==> src/rtl/alu_hakem.sv <==
// Round-robin sequencer sharing one combinational 32-bit ALU between the execute
// stage (requester 0) and the branch/address unit (requester 1).
module alu_hakem #(
   parameter int SAYAC_GENISLIK    = 16,
   parameter bit BASLANGIC_ONCELIK = 1'b0
) (
   input  logic                      clk,
   input  logic                      rst,
   input  logic [1:0]                istek_gecerli,
   output logic [1:0]                istek_hazir,
   input  logic [31:0]               istek_a0,
   input  logic [31:0]               istek_b0,
   input  logic [3:0]                istek_dnt0,
   input  logic [31:0]               istek_a1,
   input  logic [31:0]               istek_b1,
   input  logic [3:0]                istek_dnt1,
   output logic [31:0]               alu_a,
   output logic [31:0]               alu_b,
   output logic [3:0]                alu_dnt,
   input  logic [31:0]               alu_sonuc,
   input  logic [1:0]                alu_esit_mi,
   output logic [1:0]                yanit_gecerli,
   input  logic [1:0]                yanit_hazir,
   output logic [31:0]               yanit_sonuc,
   output logic [1:0]                yanit_esit_mi,
   output logic                      mesgul,
   output logic [SAYAC_GENISLIK-1:0] sayac0,
   output logic [SAYAC_GENISLIK-1:0] sayac1,
   output logic [1:0]                durum
);

   // Handshake: a request transfers on a rising edge where istek_gecerli[i] and
   // istek_hazir[i] are both high; a response transfers where yanit_gecerli[i]
   // and yanit_hazir[i] are both high. Requesters hold valid/operands until accepted.

   typedef enum logic [1:0] {
      BOS   = 2'd0,
      HESAP = 2'd1,
      YANIT = 2'd2
   } durum_t;

   localparam logic [SAYAC_GENISLIK-1:0] BIR = {{(SAYAC_GENISLIK-1){1'b0}}, 1'b1};

   durum_t st;
   logic   sahip;
   logic   son_kazanan;
   logic   kazanan;

   assign mesgul = (st != BOS);
   assign durum  = st;

   always_comb begin
      kazanan     = 1'b0;
      istek_hazir = 2'b00;
      if (st == BOS) begin
         case (istek_gecerli)
            2'b01:   kazanan = 1'b0;
            2'b10:   kazanan = 1'b1;
            2'b11:   kazanan = ~son_kazanan;
            default: kazanan = 1'b0;
         endcase
         if (istek_gecerli != 2'b00)
            istek_hazir = kazanan ? 2'b10 : 2'b01;
      end
   end

   always_ff @(posedge clk) begin
      if (rst) begin
         st            <= BOS;
         sahip         <= 1'b0;
         son_kazanan   <= ~BASLANGIC_ONCELIK;
         alu_a         <= '0;
         alu_b         <= '0;
         alu_dnt       <= '0;
         yanit_gecerli <= 2'b00;
         yanit_sonuc   <= '0;
         yanit_esit_mi <= 2'b00;
         sayac0        <= '0;
         sayac1        <= '0;
      end else begin
         case (st)
            BOS: begin
               if (istek_hazir != 2'b00) begin
                  alu_a       <= kazanan ? istek_a1   : istek_a0;
                  alu_b       <= kazanan ? istek_b1   : istek_b0;
                  alu_dnt     <= kazanan ? istek_dnt1 : istek_dnt0;
                  sahip       <= kazanan;
                  son_kazanan <= kazanan;
                  st          <= HESAP;
               end
            end
            HESAP: begin
               yanit_sonuc   <= alu_sonuc;
               yanit_esit_mi <= alu_esit_mi;
               yanit_gecerli <= sahip ? 2'b10 : 2'b01;
               st            <= YANIT;
            end
            YANIT: begin
               // Only the owner's ready bit can retire the held result.
               if (yanit_hazir[sahip]) begin
                  yanit_gecerli <= 2'b00;
                  if (sahip) sayac1 <= sayac1 + BIR;
                  else       sayac0 <= sayac0 + BIR;
                  st <= BOS;
               end
            end
            default: st <= BOS;
         endcase
      end
   end

endmodule

==> config.mk <==
export PLATFORM = ihp-sg13g2
export DESIGN_NAME = alu_hakem
export DESIGN_NICKNAME = d
export VERILOG_FILES = /design/src/rtl/alu_hakem.sv
export SDC_FILE = /design/constraint.sdc
export NUM_CORES = 1
export LEC_CHECK = 0
export ABC_CLOCK_PERIOD_IN_PS = 1700
export BUFFER_PORTS_ARGS = -buffer_cell sg13g2_buf_2
export CAP_MARGIN = 20
export CORE_ASPECT_RATIO = 1.2
export CORE_UTILIZATION = 51
export CTS_BUF_LIST = sg13g2_buf_4 sg13g2_buf_8
export DETAILED_ROUTE_END_ITERATION = 7
export GPL_TIMING_DRIVEN = 0
export HOLD_SLACK_MARGIN = 0.06
export PLACE_DENSITY = 0.8
export SLEW_MARGIN = 20
export SYNTH_ARGS = -nofsm -noshare
export SYNTH_HDL_FRONTEND = slang
export SYNTH_SLANG_ARGS = --single-unit
==> constraint.sdc <==
create_clock -name clk -period 1.7 [get_ports clk]
set_clock_uncertainty 0.15 [all_clocks]
set_input_delay 0 -clock clk [delete_from_list [all_inputs] [get_ports clk]]
set_output_delay 0 -clock clk [all_outputs]
set_load 0.01 [all_outputs]
==> results.txt, run 1 <==
The number of filler cells placed in the layout came out at 761. The first global-routing pass estimated 74.5 mm of wire. The power density of the placed cells came out at 454 nW/um^2. The required time at the worst-slack endpoint came out at between 1.5 and 2 ns.

Walking the worst path, the cells encountered are buf_16 > nand2b_2 > buf_8 > buf_1 > or4_1 > buf_4 > buf_8 > buf_2 > o21ai_1 > a21oi_1. The critical path data arrival time is 1.67 ns. The biggest area consumer among synthesized cells is sg13g2_dfrbpq_1. The number of max-fanout violations in the final report came out at 1. The TritonCTS sink count is 140.

The maximum clock rate is 0.606 GHz. After synthesis the netlist holds a flip-flop and latch count of 140. The DRC marker count from the first detailed-route iteration is roughly 940. Once the floorplan was initialized, standard cells occupied around half of the core. The worst-case IR drop observed on VDD is 9240 uV. The number of different library cells used by synthesis comes to 34. Setup violations remaining at the end of the flow were counted as 0. The share of the cycle needed by the critical path after routing came out at 97.1%. The share of the synthesized area in the top cell type is a little over half. The tapcell count came out at 0. The path class of the tightest hold or removal check is input port to flip-flop. After detailed routing, the Metal3 layer carries 19.5 mm of wire. The die extent in x came out at roughly 180 um. STA classifies the critical path endpoint as a flip-flop. The region available for standard cell placement spans 25400 sq um.

The number of warnings issued by yosys came out at 1. Summed over all nets, wire length on Metal4 after detailed routing comes to 7.33 mm. The total number of vias came out at 9891. The maximum fanout along the worst path came out at 8. The most numerous cell type found on the critical path is sg13g2_buf_8.

The initial antenna violation count came out at 0. The deepest clock path buffer count came out at 3. The CTS clock-pin slew for the worst setup and hold paths came out at about 0.03 ns. The clock tree from TritonCTS is built. The mapped netlist covers 13100 sq um.

The final number of hold-violating endpoints came out at 0. The final standard cell area without fillers is ~22000 sq um. The maximum number of pins on one net before global-route repair came out at 17. The stage delay of the slowest cell on the critical path is 0.23 ns. The run finished, with violations left. The HPWL after detailed placement is 29.7 mm.

The clock root buffer master is sg13g2_buf_8. Clock tree synthesis inserted a total of between 40 and 50 buffers. The number of input and output port buffers inserted came out at 314.

The floorplan row count is 46. The transition at the pin with the smallest max-transition slack is ~0.28 ns. The area overhead of the layout relative to synthesis is 65.9%. The time the worst path needs with I/O delays and setup came out at 1.65 ns.

The number of global-route vias before repair came out at 9512. For this block, wires on Metal2 add up to between 20 and 25 mm. After detailed routing, the number of vias per cell comes to 6.21.

Summed over all cells, the static leakage comes to 461 nW. The final-layout worst hold slack is roughly 0.10 ns. The worst hold path passes through 4 cells. The post-place instance area is 17500 sq um.

Wires add up to around 51 mm. The die covers 38200 sq um. Of the cells placed in the final design, the portion with a size suffix greater than 1 is 27.6%.

The first-pass detailed-route iteration total is 5. The detail route stage leaves a number of antenna-violating nets equal to 0. The part of the Yosys area used for sequential elements came out at a little over half. The mean routed wirelength per cell is 32.0 um. A synthesized cell averages 15.8 sq um. For the worst-skew pair, the clock arrives at the later sink with an insertion delay of approximately 0.30 ns. The checks that failed: max-fanout violations. Global routing finished with a remaining overflow of 0. The number of nets at the end of the flow came out at 1758.

At the end of routability-driven placement, the weighted congestion stood at 0.606. The clock tree synthesis step divided the H-tree into 5 levels. Sorting the synthesized cells by how often they occur yields 152 x sg13g2_o21ai_1, 140 x sg13g2_dfrbpq_1, 117 x sg13g2_a21oi_1. The count of unresolved DRC violations after routing came out at 0. Headroom to the max-slew limit came out at about nine tenths. The largest individual stage delay along the critical path comes from the cell sg13g2_or4_1.

The final standard cell count with taps included and fillers excluded came out at 1592. The number of pins with negative max-slew slack in the final report came out at 0. Ranked by total cell area, the synthesized netlist is headed by sg13g2_dfrbpq_1 52%, sg13g2_o21ai_1 11%, sg13g2_a21oi_1 8.1%. The chip height is 211 um.

STA classifies the critical path startpoint as a flip-flop. The number of violations of the max-capacitance limit is 0. The overall routing resource usage is between 15 and 20%. The setup path with the least slack is of type flip-flop to flip-flop. For this design the top-level I/O count stands at ~320. The length in cells of the worst reg-to-reg path came out at 10. The cell count after synthesis came out at 832. The total instance count after detailed placement is 1355. Among all flip-flop cells after synthesis, the most frequent one is sg13g2_dfrbpq_1. By instance count, the leading cell after synthesis is sg13g2_o21ai_1. The repair_antennas step left the layout with diodes totalling 0. The sum of negative setup slack came out at 0 ns.
## worst paths after layout
kind,startpoint,to,slack [ns]
setup / recovery,durum[0],sayac1[12],0.05
hold / removal,alu_sonuc[7],yanit_sonuc[7],0.10
setup reg to reg,durum[0],sayac1[12],0.05
hold reg to reg,yanit_sonuc[21],yanit_sonuc[21],0.15
## cell type report
| cell class | count | area, sq um | area share, % |
|---|---|---|---|
| flip-flops and latches | 140 | 6860 | 31.5 |
| repair buffers | 561 | 6360 | 29.3 |
| multi-input cells | 534 | 5080 | 23.4 |
| clock buffers | 49 | 1160 | 5.31 |
| tie cells | 140 | 1020 | 4.67 |
| plain buffers | 79 | 786 | 3.61 |
| inverters | 77 | 419 | 1.93 |
| clock inverters | 12 | 65.3 | 0.300 |
## cells by family (layout without fill, tap and decap cells)
logic type,Yosys count,count (layout),share of synthesized area [%]
muxes,6,6,0.831
other,1,140,0.0554
xor gates and xnor gates,14,14,1.55
AOI/OAI and AO/OA,273,273,19.0
DFF,140,140,52.3
buffers and inverters,157,778,8.94
and+or+nand+nor,241,241,17.3
## power by group
group	internal (W)	total [W]	switching (W)
registers	0.00480	0.00491	0.000111
logic	0.000776	0.00166	0.000882
clock network	0.00213	0.00331	0.00118
## layout by cell type, fill, tap and decap left out, types with 58 or more instances in the layout
| cell type | Yosys | final |
|---|---|---|
| sg13g2_inv_1 | 77 | 89 |
| sg13g2_buf_1 | 46 | 83 |
| sg13g2_a21oi_1 | 117 | 116 |
| sg13g2_buf_8 | 4 | 58 |
| sg13g2_nand2_1 | 77 | 77 |
| sg13g2_o21ai_1 | 152 | 152 |
| sg13g2_dlygate4sd3_1 | 0 | 176 |
| sg13g2_buf_2 | 26 | 362 |
| sg13g2_tiehi | 1 | 140 |
| sg13g2_nand4_1 | 79 | 79 |
| sg13g2_dfrbpq_1 | 140 | 139 |
## worst max-delay path: cells and delay by family (launching register included)
family,cells,cell delay (ns)
buf+inv,6,0.60
simple gates,2,0.33
compound gates,2,0.25
flops,1,0.20
## per-layer routing
layer	track usage (%)	part of all wire, %
Metal3	22.8	38
Metal4	4.44	14
Metal5	0	0.13
Metal2	45.8	47
## sequential cells by signal, indices dropped and copies added (netlist names), 2 cells and up
name and count:
yanit_sonuc 32, alu_b 32, sayac0 16, alu_a 32, yanit_gecerli 2, sayac1 16
durum 2, alu_dnt 4, yanit_esit_mi 2
## through the flow
stage	util, %	setup WS [ns]	power (W)
after floorplan	-	0.358	0.00551
after global placement	66.9	0.222	0.00603
after detailed placement	68.9	-0.621	0.00613
after CTS	85.6	0.00833	0.00964
after global routing	85.7	-0.00676	0.0101
final	85.7	0.0490	0.00987
## what timing repair did
item                                   CTS  global route
endpoints found under the hold margin  133             0
pin swaps                                0             1
hold buffers                           180             0
setup buffers                            1             0
setup endpoints to repair               74            99
gates resized for setup                 21            30
No activity file was read; power rests on OpenSTA's default activity.
==> run 2, diff against run 1 <==
--- a/config.mk
+++ b/config.mk
@@ -15,6 +15,7 @@
 export GPL_TIMING_DRIVEN = 0
 export HOLD_SLACK_MARGIN = 0.06
 export PLACE_DENSITY = 0.8
+export SETUP_SLACK_MARGIN = 0.4
 export SLEW_MARGIN = 20
 export SYNTH_ARGS = -nofsm -noshare
 export SYNTH_HDL_FRONTEND = slang
==> results.txt, run 2 (same netlist as run 1, synthesis figures left out) <==
Outcome: finished with violations (unchanged). Failing checks: max-fanout violations (unchanged). Top Registers: alu_a: 32 flops, alu_b: 32 flops, yanit_sonuc: 32 flops (unchanged). The transition at the pin with the smallest max-transition slack is 0.295 ns (was 0.283 ns). The TritonCTS sink count came out at 140 (unchanged).

The leftover overflow at the end of global routing is 0 (unchanged). The worst hold path depth is 3 (was 4). The mean routed wirelength per cell is 42.6 um (was 32.0 um). The required time at the worst-slack endpoint is 1.71 ns (was 1.72 ns).

The area overhead of the layout relative to synthesis came out at 87.0% (was 65.9%). The critical path data arrival time is 1.71 ns (was 1.67 ns). The maximum fanout along the worst path came out at 8 (unchanged).

The power density of the placed cells came out at 446 nW/um^2 (was 454 nW/um^2). The clock latency at the later pin of the worst-skew pair came to 0.30 ns (about the same). The final number of setup-violating endpoints came out at 0 (unchanged). The count of unresolved DRC violations after routing is 0 (unchanged). The kind of critical path was flip-flop to flip-flop (unchanged). The number of pins with negative max-slew slack in the final report is 0 (unchanged). The cell leakage power is 421 nW (was 461 nW). The weighted congestion reported at the end of routability-driven placement was 0.610 (was 0.606). The maximum number of pins on one net before global-route repair was 17 (unchanged). The share of cells above drive strength 1 is 33.6% (was 27.6%). The clock buffer count from CTS came out at 49 (unchanged). The kind of path behind the tightest hold check is input port to output pin (was input port to flip-flop). The overall routing resource usage is 18.7% (was 17.4%).

The starting density of the core came out at 51.7% (unchanged). The portion of total power attributed to sequential cells came out at 45.3% (was 49.7%). The count of boundary I/O pins came out at 317 (unchanged). The sort of element at the start of the critical path was a flip-flop (unchanged).

The final standard cell count with taps included and fillers excluded was 1638 (was 1592). Commonest non-fill, non-tap cells in the layout: 340 x sg13g2_buf_2, 178 x sg13g2_dlygate4sd3_1, 152 x sg13g2_o21ai_1 (was 362 x sg13g2_buf_2, 176 x sg13g2_dlygate4sd3_1, 152 x sg13g2_o21ai_1). The clock tree from TritonCTS is built (unchanged). The chip height came out at 211 um (unchanged). The length in cells of the worst reg-to-reg path was 11 (was 10). The deepest clock path buffer count came out at 3 (unchanged). The die extent in x is 181 um (unchanged).

The tapcell count is 0 (unchanged). The leading cell type in the layout, fill and taps excluded was sg13g2_buf_2 (unchanged). The via count normalized by instance count was 7.19 (was 6.21). The share of the cycle needed by the critical path after routing is 100% (was 97.1%). The clock network power share is 31.5% (was 33.5%).

The first-pass detailed-route iteration total came to 5 (unchanged). The part of the total power dissipated in combinational logic came out at 23.2% (was 16.8%). The core area is 25400 sq um (unchanged).

The floorplan row count came out at 46 (unchanged). The maximum clock rate is 0.588 GHz (was 0.606 GHz). The number of global-route vias before repair came to 9940 (was 9512).

The relative slew slack is 88.2% (was 88.7%). The number of violations of the max-capacitance limit is 0 (unchanged). The sum of negative setup slack came out at 0 ns (unchanged).

The power spent charging and discharging nets is 0.00267 W (was 0.00217 W). The antenna diode instance count came out at 0 (unchanged). The number of filler cells placed in the layout was 312 (was 761). The total number of vias came out at 11773 (was 9891). The final number of hold-violating endpoints is 0 (unchanged). The number of max-fanout violations in the final report came out at 1 (unchanged). Setup repair after global routing could not meet its margin everywhere.

The DRC marker count from the first detailed-route iteration is 1481 (was 941). The net switching fraction of the power is 24.4% (was 22.0%). The worst voltage drop across the vdd grid is 7220 uV (was 9240 uV). The total instance count after detailed placement is 1355 (unchanged).

The sum of net half-perimeters after detailed placement came out at 29.9 mm (was 29.7 mm). The CTS clock-pin slew for the worst setup and hold paths is 0.03 ns (about the same). The initial antenna violation count is 0 (unchanged). The final routed wirelength across all metal layers is 69.8 mm (was 50.9 mm). The number of nets at the end of the flow came out at 1804 (was 1758). The number of routed nets with antenna violations is 0 (unchanged). The internal power of the cells came out at 0.00825 W (was 0.00770 W). The clock root buffer master is sg13g2_buf_8 (unchanged).

The wire length of the first global-routing pass came to 79.3 mm (was 74.5 mm). The time the worst path needs with I/O delays and setup is 1.70 ns (was 1.65 ns). The kind of end point of the critical path is a flip-flop (unchanged). The number of H-tree branching levels came to 5 (unchanged). The number of input and output port buffers inserted is 314 (unchanged). The total die area is 38200 sq um (unchanged).
## run 2: worst max-delay path, stage by stage (launching register included)
cell and delay, ns:
sg13g2_dfrbpq_2 0.20, sg13g2_buf_16 0.08, sg13g2_buf_16 0.07, sg13g2_nor2_2 0.08, sg13g2_buf_8 0.09, sg13g2_buf_16 0.07
sg13g2_buf_1 0.12, sg13g2_buf_2 0.14, sg13g2_buf_8 0.10, sg13g2_nand4_1 0.18, sg13g2_o21ai_1 0.13, sg13g2_a21oi_1 0.15
## run 2: layout make-up
cell class	count	area (sq um)	share of cell area [%]
flip-flops and latches	140	6860	28.0
multi-input cells	534	5370	21.9
clock buffers	49	1160	4.72
tie cells	140	1020	4.15
clock inverters	12	65.3	0.267
inverters	77	421	1.72
plain buffers	80	1470	6.00
repair buffers	606	8150	33.2
## run 2: power groups by stage
stage	combinational (W)	clock, W	sequential (W)
2_1_floorplan	0.000548	0	0.00496
3_3_place_gp	0.00112	0	0.00491
3_5_place_dp	0.00121	0	0.00493
4_1_cts	0.00189	0.00323	0.00489
5_1_grt	0.00259	0.00353	0.00495
6_report	0.00253	0.00344	0.00495
## run 2: per-stage QoR
step,total power [W],utilization [%],area (sq um),setup slack [ns],hold WS [ns]
6_report,0.0109,96.6,24500,0.000552,0.0990
5_1_grt,0.0111,96.6,24500,-0.0499,0.0952
4_1_cts,0.0100,91.6,23200,0.216,0.0635
3_5_place_dp,0.00613,68.9,17500,-0.600,0.0238
3_3_place_gp,0.00603,66.9,17000,0.261,0.0221
2_1_floorplan,0.00551,-,14100,0.419,-0.0752
## run 2: metal layers
layer,wire [um],global-route usage (%),up-vias
Metal1,-,-,4463
Metal2,28900,48.3,5549
Metal3,25000,24.5,1671
Metal4,15400,5.38,90
Metal5,526,0.0275,-
## run 2: final timing paths
check | startpoint | end | slack [ns]
max | durum[0] | alu_b[17] | 0.0006
min | istek_gecerli[0] | istek_hazir[0] | 0.1
max reg2reg | durum[0] | alu_b[17] | 0.0006
min reg2reg | yanit_sonuc[18] | yanit_sonuc[18] | 0.16
## run 2: repair_timing
action | 4_1_cts | 5_1_grt
setup buffers | 21 | 23
hold buffers | 178 | 0
resized for setup | 184 | 118
endpoints found under the setup margin | 134 | 137
hold endpoints to repair | 132 | 0
pin swaps | 25 | 59
==> run 3, diff against run 2 <==
--- a/config.mk
+++ b/config.mk
@@ -15,6 +15,7 @@
 export GPL_TIMING_DRIVEN = 0
 export HOLD_SLACK_MARGIN = 0.06
 export PLACE_DENSITY = 0.8
+export REMOVE_ABC_BUFFERS = 1
 export SETUP_SLACK_MARGIN = 0.4
 export SLEW_MARGIN = 20
 export SYNTH_ARGS = -nofsm -noshare
==> results.txt, run 3 (same netlist as run 1, synthesis figures left out) <==
Failing checks: max-fanout violations (unchanged). The final standard cell count with taps included and fillers excluded came out at 1623 (was 1638). The die extent in x came out at 181 um (unchanged). The via count normalized by instance count came out at 6.78 (was 7.19). The total die area is 38200 sq um (unchanged). The number of filler cells placed in the layout came to 510 (was 312).

The kind of critical path is input port to flip-flop (was flip-flop to flip-flop). The leading cell type in the layout, fill and taps excluded is sg13g2_buf_2 (unchanged). The number of input and output port buffers inserted came to 316 (was 314).

The number of routed nets with antenna violations came out at 0 (unchanged). The final number of setup-violating endpoints is 0 (unchanged). The number of global-route vias before repair came out at 9844 (was 9940). The final standard cell area without fillers came out at 23500 sq um (was 24500 sq um). The part of the total power dissipated in combinational logic is 21.4% (was 23.2%). The origin of the worst min-delay path is rst (was istek_gecerli[0]).

The deepest clock path buffer count came out at 3 (unchanged). The worst hold path depth came out at 6 (was 3). The net switching fraction of the power came out at 23.7% (was 24.4%). The chip height came to 211 um (unchanged). Commonest non-fill, non-tap cells in the layout: 340 x sg13g2_buf_2, 179 x sg13g2_dlygate4sd3_1, 152 x sg13g2_o21ai_1 (was 340 x sg13g2_buf_2, 178 x sg13g2_dlygate4sd3_1, 152 x sg13g2_o21ai_1).

The final number of hold-violating endpoints came out at 0 (unchanged). The maximum clock rate is 0.611 GHz (was 0.588 GHz). The count of boundary I/O pins is 317 (unchanged). The maximum number of pins on one net before global-route repair came to 17 (unchanged). The number of nets at the end of the flow is 1789 (was 1804). The total number of vias is 10998 (was 11773).

The first-pass detailed-route iteration total came out at 5 (unchanged). The critical path data arrival time is 1.64 ns (was 1.71 ns). Outcome: finished with violations (unchanged). The overall routing resource usage is 18.3% (was 18.7%). The number of H-tree branching levels came out at 5 (unchanged).

The power spent charging and discharging nets is 0.00251 W (was 0.00267 W). The worst voltage drop across the vdd grid was 10200 uV (was 7220 uV). The final routed wirelength across all metal layers came to 62.9 mm (was 69.8 mm). The transition at the pin with the smallest max-transition slack was 0.243 ns (was 0.295 ns). The clock root buffer master is sg13g2_buf_8 (unchanged). The area overhead of the layout relative to synthesis is 79.2% (was 87.0%).

The length in cells of the worst reg-to-reg path is 10 (was 11). The time the worst path needs with I/O delays and setup is 1.64 ns (was 1.70 ns). The relative slew slack came out at 90.3% (was 88.2%). The wire length on Metal3 came out at 24.6 mm (was 25.0 mm). The clock network power share came out at 31.9% (was 31.5%). The clock latency at the later pin of the worst-skew pair is 0.30 ns (about the same). The DRC marker count from the first detailed-route iteration came out at 1407 (was 1481). The share of the cycle needed by the critical path after routing came out at 96.3% (was 100%). The number of max-fanout violations in the final report was 1 (unchanged). The initial antenna violation count is 0 (unchanged). The register-to-register path setup slack came to 0.12 ns (was 0.0006 ns). The antenna diode instance count came out at 0 (unchanged).

The wire length of the first global-routing pass is 78.0 mm (was 79.3 mm). The number of pins with negative max-slew slack in the final report is 0 (unchanged). The power density of the placed cells came to 451 nW/um^2 (was 446 nW/um^2).

The sort of element at the start of the critical path is an input port (was flip-flop). The core area is 25400 sq um (unchanged). The share of cells above drive strength 1 is 30.1% (was 33.6%). The TritonCTS sink count came to 140 (unchanged). The required time at the worst-slack endpoint came out at 1.70 ns (was 1.71 ns). The source of the worst register-to-register timing path is durum[0] (unchanged). The kind of end point of the critical path is a flip-flop (unchanged). The mean routed wirelength per cell is 38.7 um (was 42.6 um). The wire length the detailed router placed on Metal2 is 26.3 mm (was 28.9 mm). The destination of the worst register-to-register timing path is alu_a[17] (was alu_b[17]). The weighted congestion reported at the end of routability-driven placement came to 0.610 (about the same). RSZ-0062 raised after global routing: true (unchanged). The maximum fanout along the worst path came out at 7 (was 8). The starting density of the core was 51.7% (unchanged). The count of unresolved DRC violations after routing is 0 (unchanged). The number of violations of the max-capacitance limit came out at 0 (unchanged).

The sum of net half-perimeters after detailed placement was 28.5 mm (was 29.9 mm). The clock tree from TritonCTS is built (unchanged). The tapcell count came out at 0 (unchanged). The floorplan row count is 46 (unchanged). Top Registers: alu_a: 32 flops, alu_b: 32 flops, yanit_sonuc: 32 flops (unchanged). The clock buffer count from CTS is 49 (unchanged). The leftover overflow at the end of global routing is 0 (unchanged).

The internal power of the cells is 0.00808 W (was 0.00825 W). The sink of the worst hold path is alu_a[9] (was istek_hazir[0]). The highest routing layer actually used is Metal5 (unchanged). The total instance count after detailed placement came out at 1324 (was 1355). The post-place instance area came out at 17100 sq um (was 17500 sq um). The portion of total power attributed to sequential cells is 46.7% (was 45.3%). The CTS clock-pin slew for the worst setup and hold paths is 0.03 ns (about the same).

The Metal4 routed wirelength came to 11.4 mm (was 15.4 mm). The kind of path behind the tightest hold check was input port to flip-flop (was input port to output pin). The cell leakage power is 429 nW (was 421 nW).
-- run 3: cell types whose count changed in the layout (fill, tap and decap cells not counted), moves of 2 or more --
cell | before | now
sg13g2_nor2_2 | 3 | 1
sg13g2_buf_8 | 102 | 80
sg13g2_nor3_1 | 0 | 2
sg13g2_nor2_1 | 24 | 26
sg13g2_buf_1 | 68 | 83
sg13g2_a21oi_2 | 42 | 16
sg13g2_nor3_2 | 3 | 1
sg13g2_buf_16 | 39 | 29
sg13g2_a21oi_1 | 75 | 101
-- run 3: final cells by class --
cell class                 instances  area, sq um  area share (%)
sequential                       140         6860            29.2
tie                              140         1020            4.32
clock buffer                      49         1160            4.92
timing repair buffer             671         8790            37.4
inverter                          77          419            1.78
clock inverter                    12         65.3           0.278
multi-input combinational        534         5190            22.1
-- run 3: metal layers --
layer	vias up	track usage (%)
Metal1	4432	-
Metal2	5101	44.8
Metal5	-	0.0549
Metal3	1359	26.3
Metal4	106	4.57
-- run 3: repair_timing --
item | in CTS | in global routing
hold buffers | 179 | 0
endpoints found under the setup margin | 126 | 113
setup buffers | 25 | 34
hold endpoints to repair | 132 | 0
pin swaps | 19 | 66
cloned | 0 | 0
gates resized for setup | 140 | 100
-- run 3: through the flow --
stage | util (%) | total power (W) | hold WS (ns) | TNS [ns] | worst slack [ns]
after floorplan | - | 0.00544 | -0.0973 | -241.03 | -3.46
after global placement | 64.0 | 0.00600 | 0.0209 | -392.74 | -5.47
after detailed placement | 67.3 | 0.00606 | 0.0259 | -14.78 | -0.362
after CTS | 88.0 | 0.00983 | 0.0712 | 0 | 0.279
after global routing | 92.6 | 0.0108 | 0.0799 | 0 | 0.0304
final | 92.6 | 0.0106 | 0.0958 | 0 | 0.0622
-- run 3: worst max-delay path by stage --
stage                          start              to  slack [ns]  cells after the start
floorplan                   durum[0]        alu_a[0]       -3.46                      3
global placement            durum[0]      alu_dnt[2]       -5.47                      3
detailed placement          durum[0]       alu_a[28]       -0.36                     11
CTS                         durum[0]  istek_hazir[1]        0.28                      9
global route        istek_gecerli[1]        alu_a[1]        0.03                     13
finish              istek_gecerli[1]       alu_b[20]        0.06                     13
-- run 3: power groups by stage --
stage	sequential, W	clock [W]	combinational (W)
detailed placement	0.00493	0	0.00113
global placement	0.00492	0	0.00108
floorplan	0.00497	0	0.000471
CTS	0.00490	0.00323	0.00170
global route	0.00495	0.00350	0.00233
finish	0.00495	0.00338	0.00227
-- run 3: worst max-delay path, cell delays in order --
cell	delay, ns
sg13g2_buf_2	0.06
sg13g2_buf_1	0.14
sg13g2_buf_1	0.20
sg13g2_buf_1	0.17
sg13g2_buf_1	0.21
sg13g2_nor2_1	0.13
sg13g2_nor2b_2	0.12
sg13g2_buf_8	0.13
sg13g2_buf_16	0.08
sg13g2_buf_16	0.07
sg13g2_buf_16	0.07
sg13g2_o21ai_1	0.10
sg13g2_a21oi_1	0.14
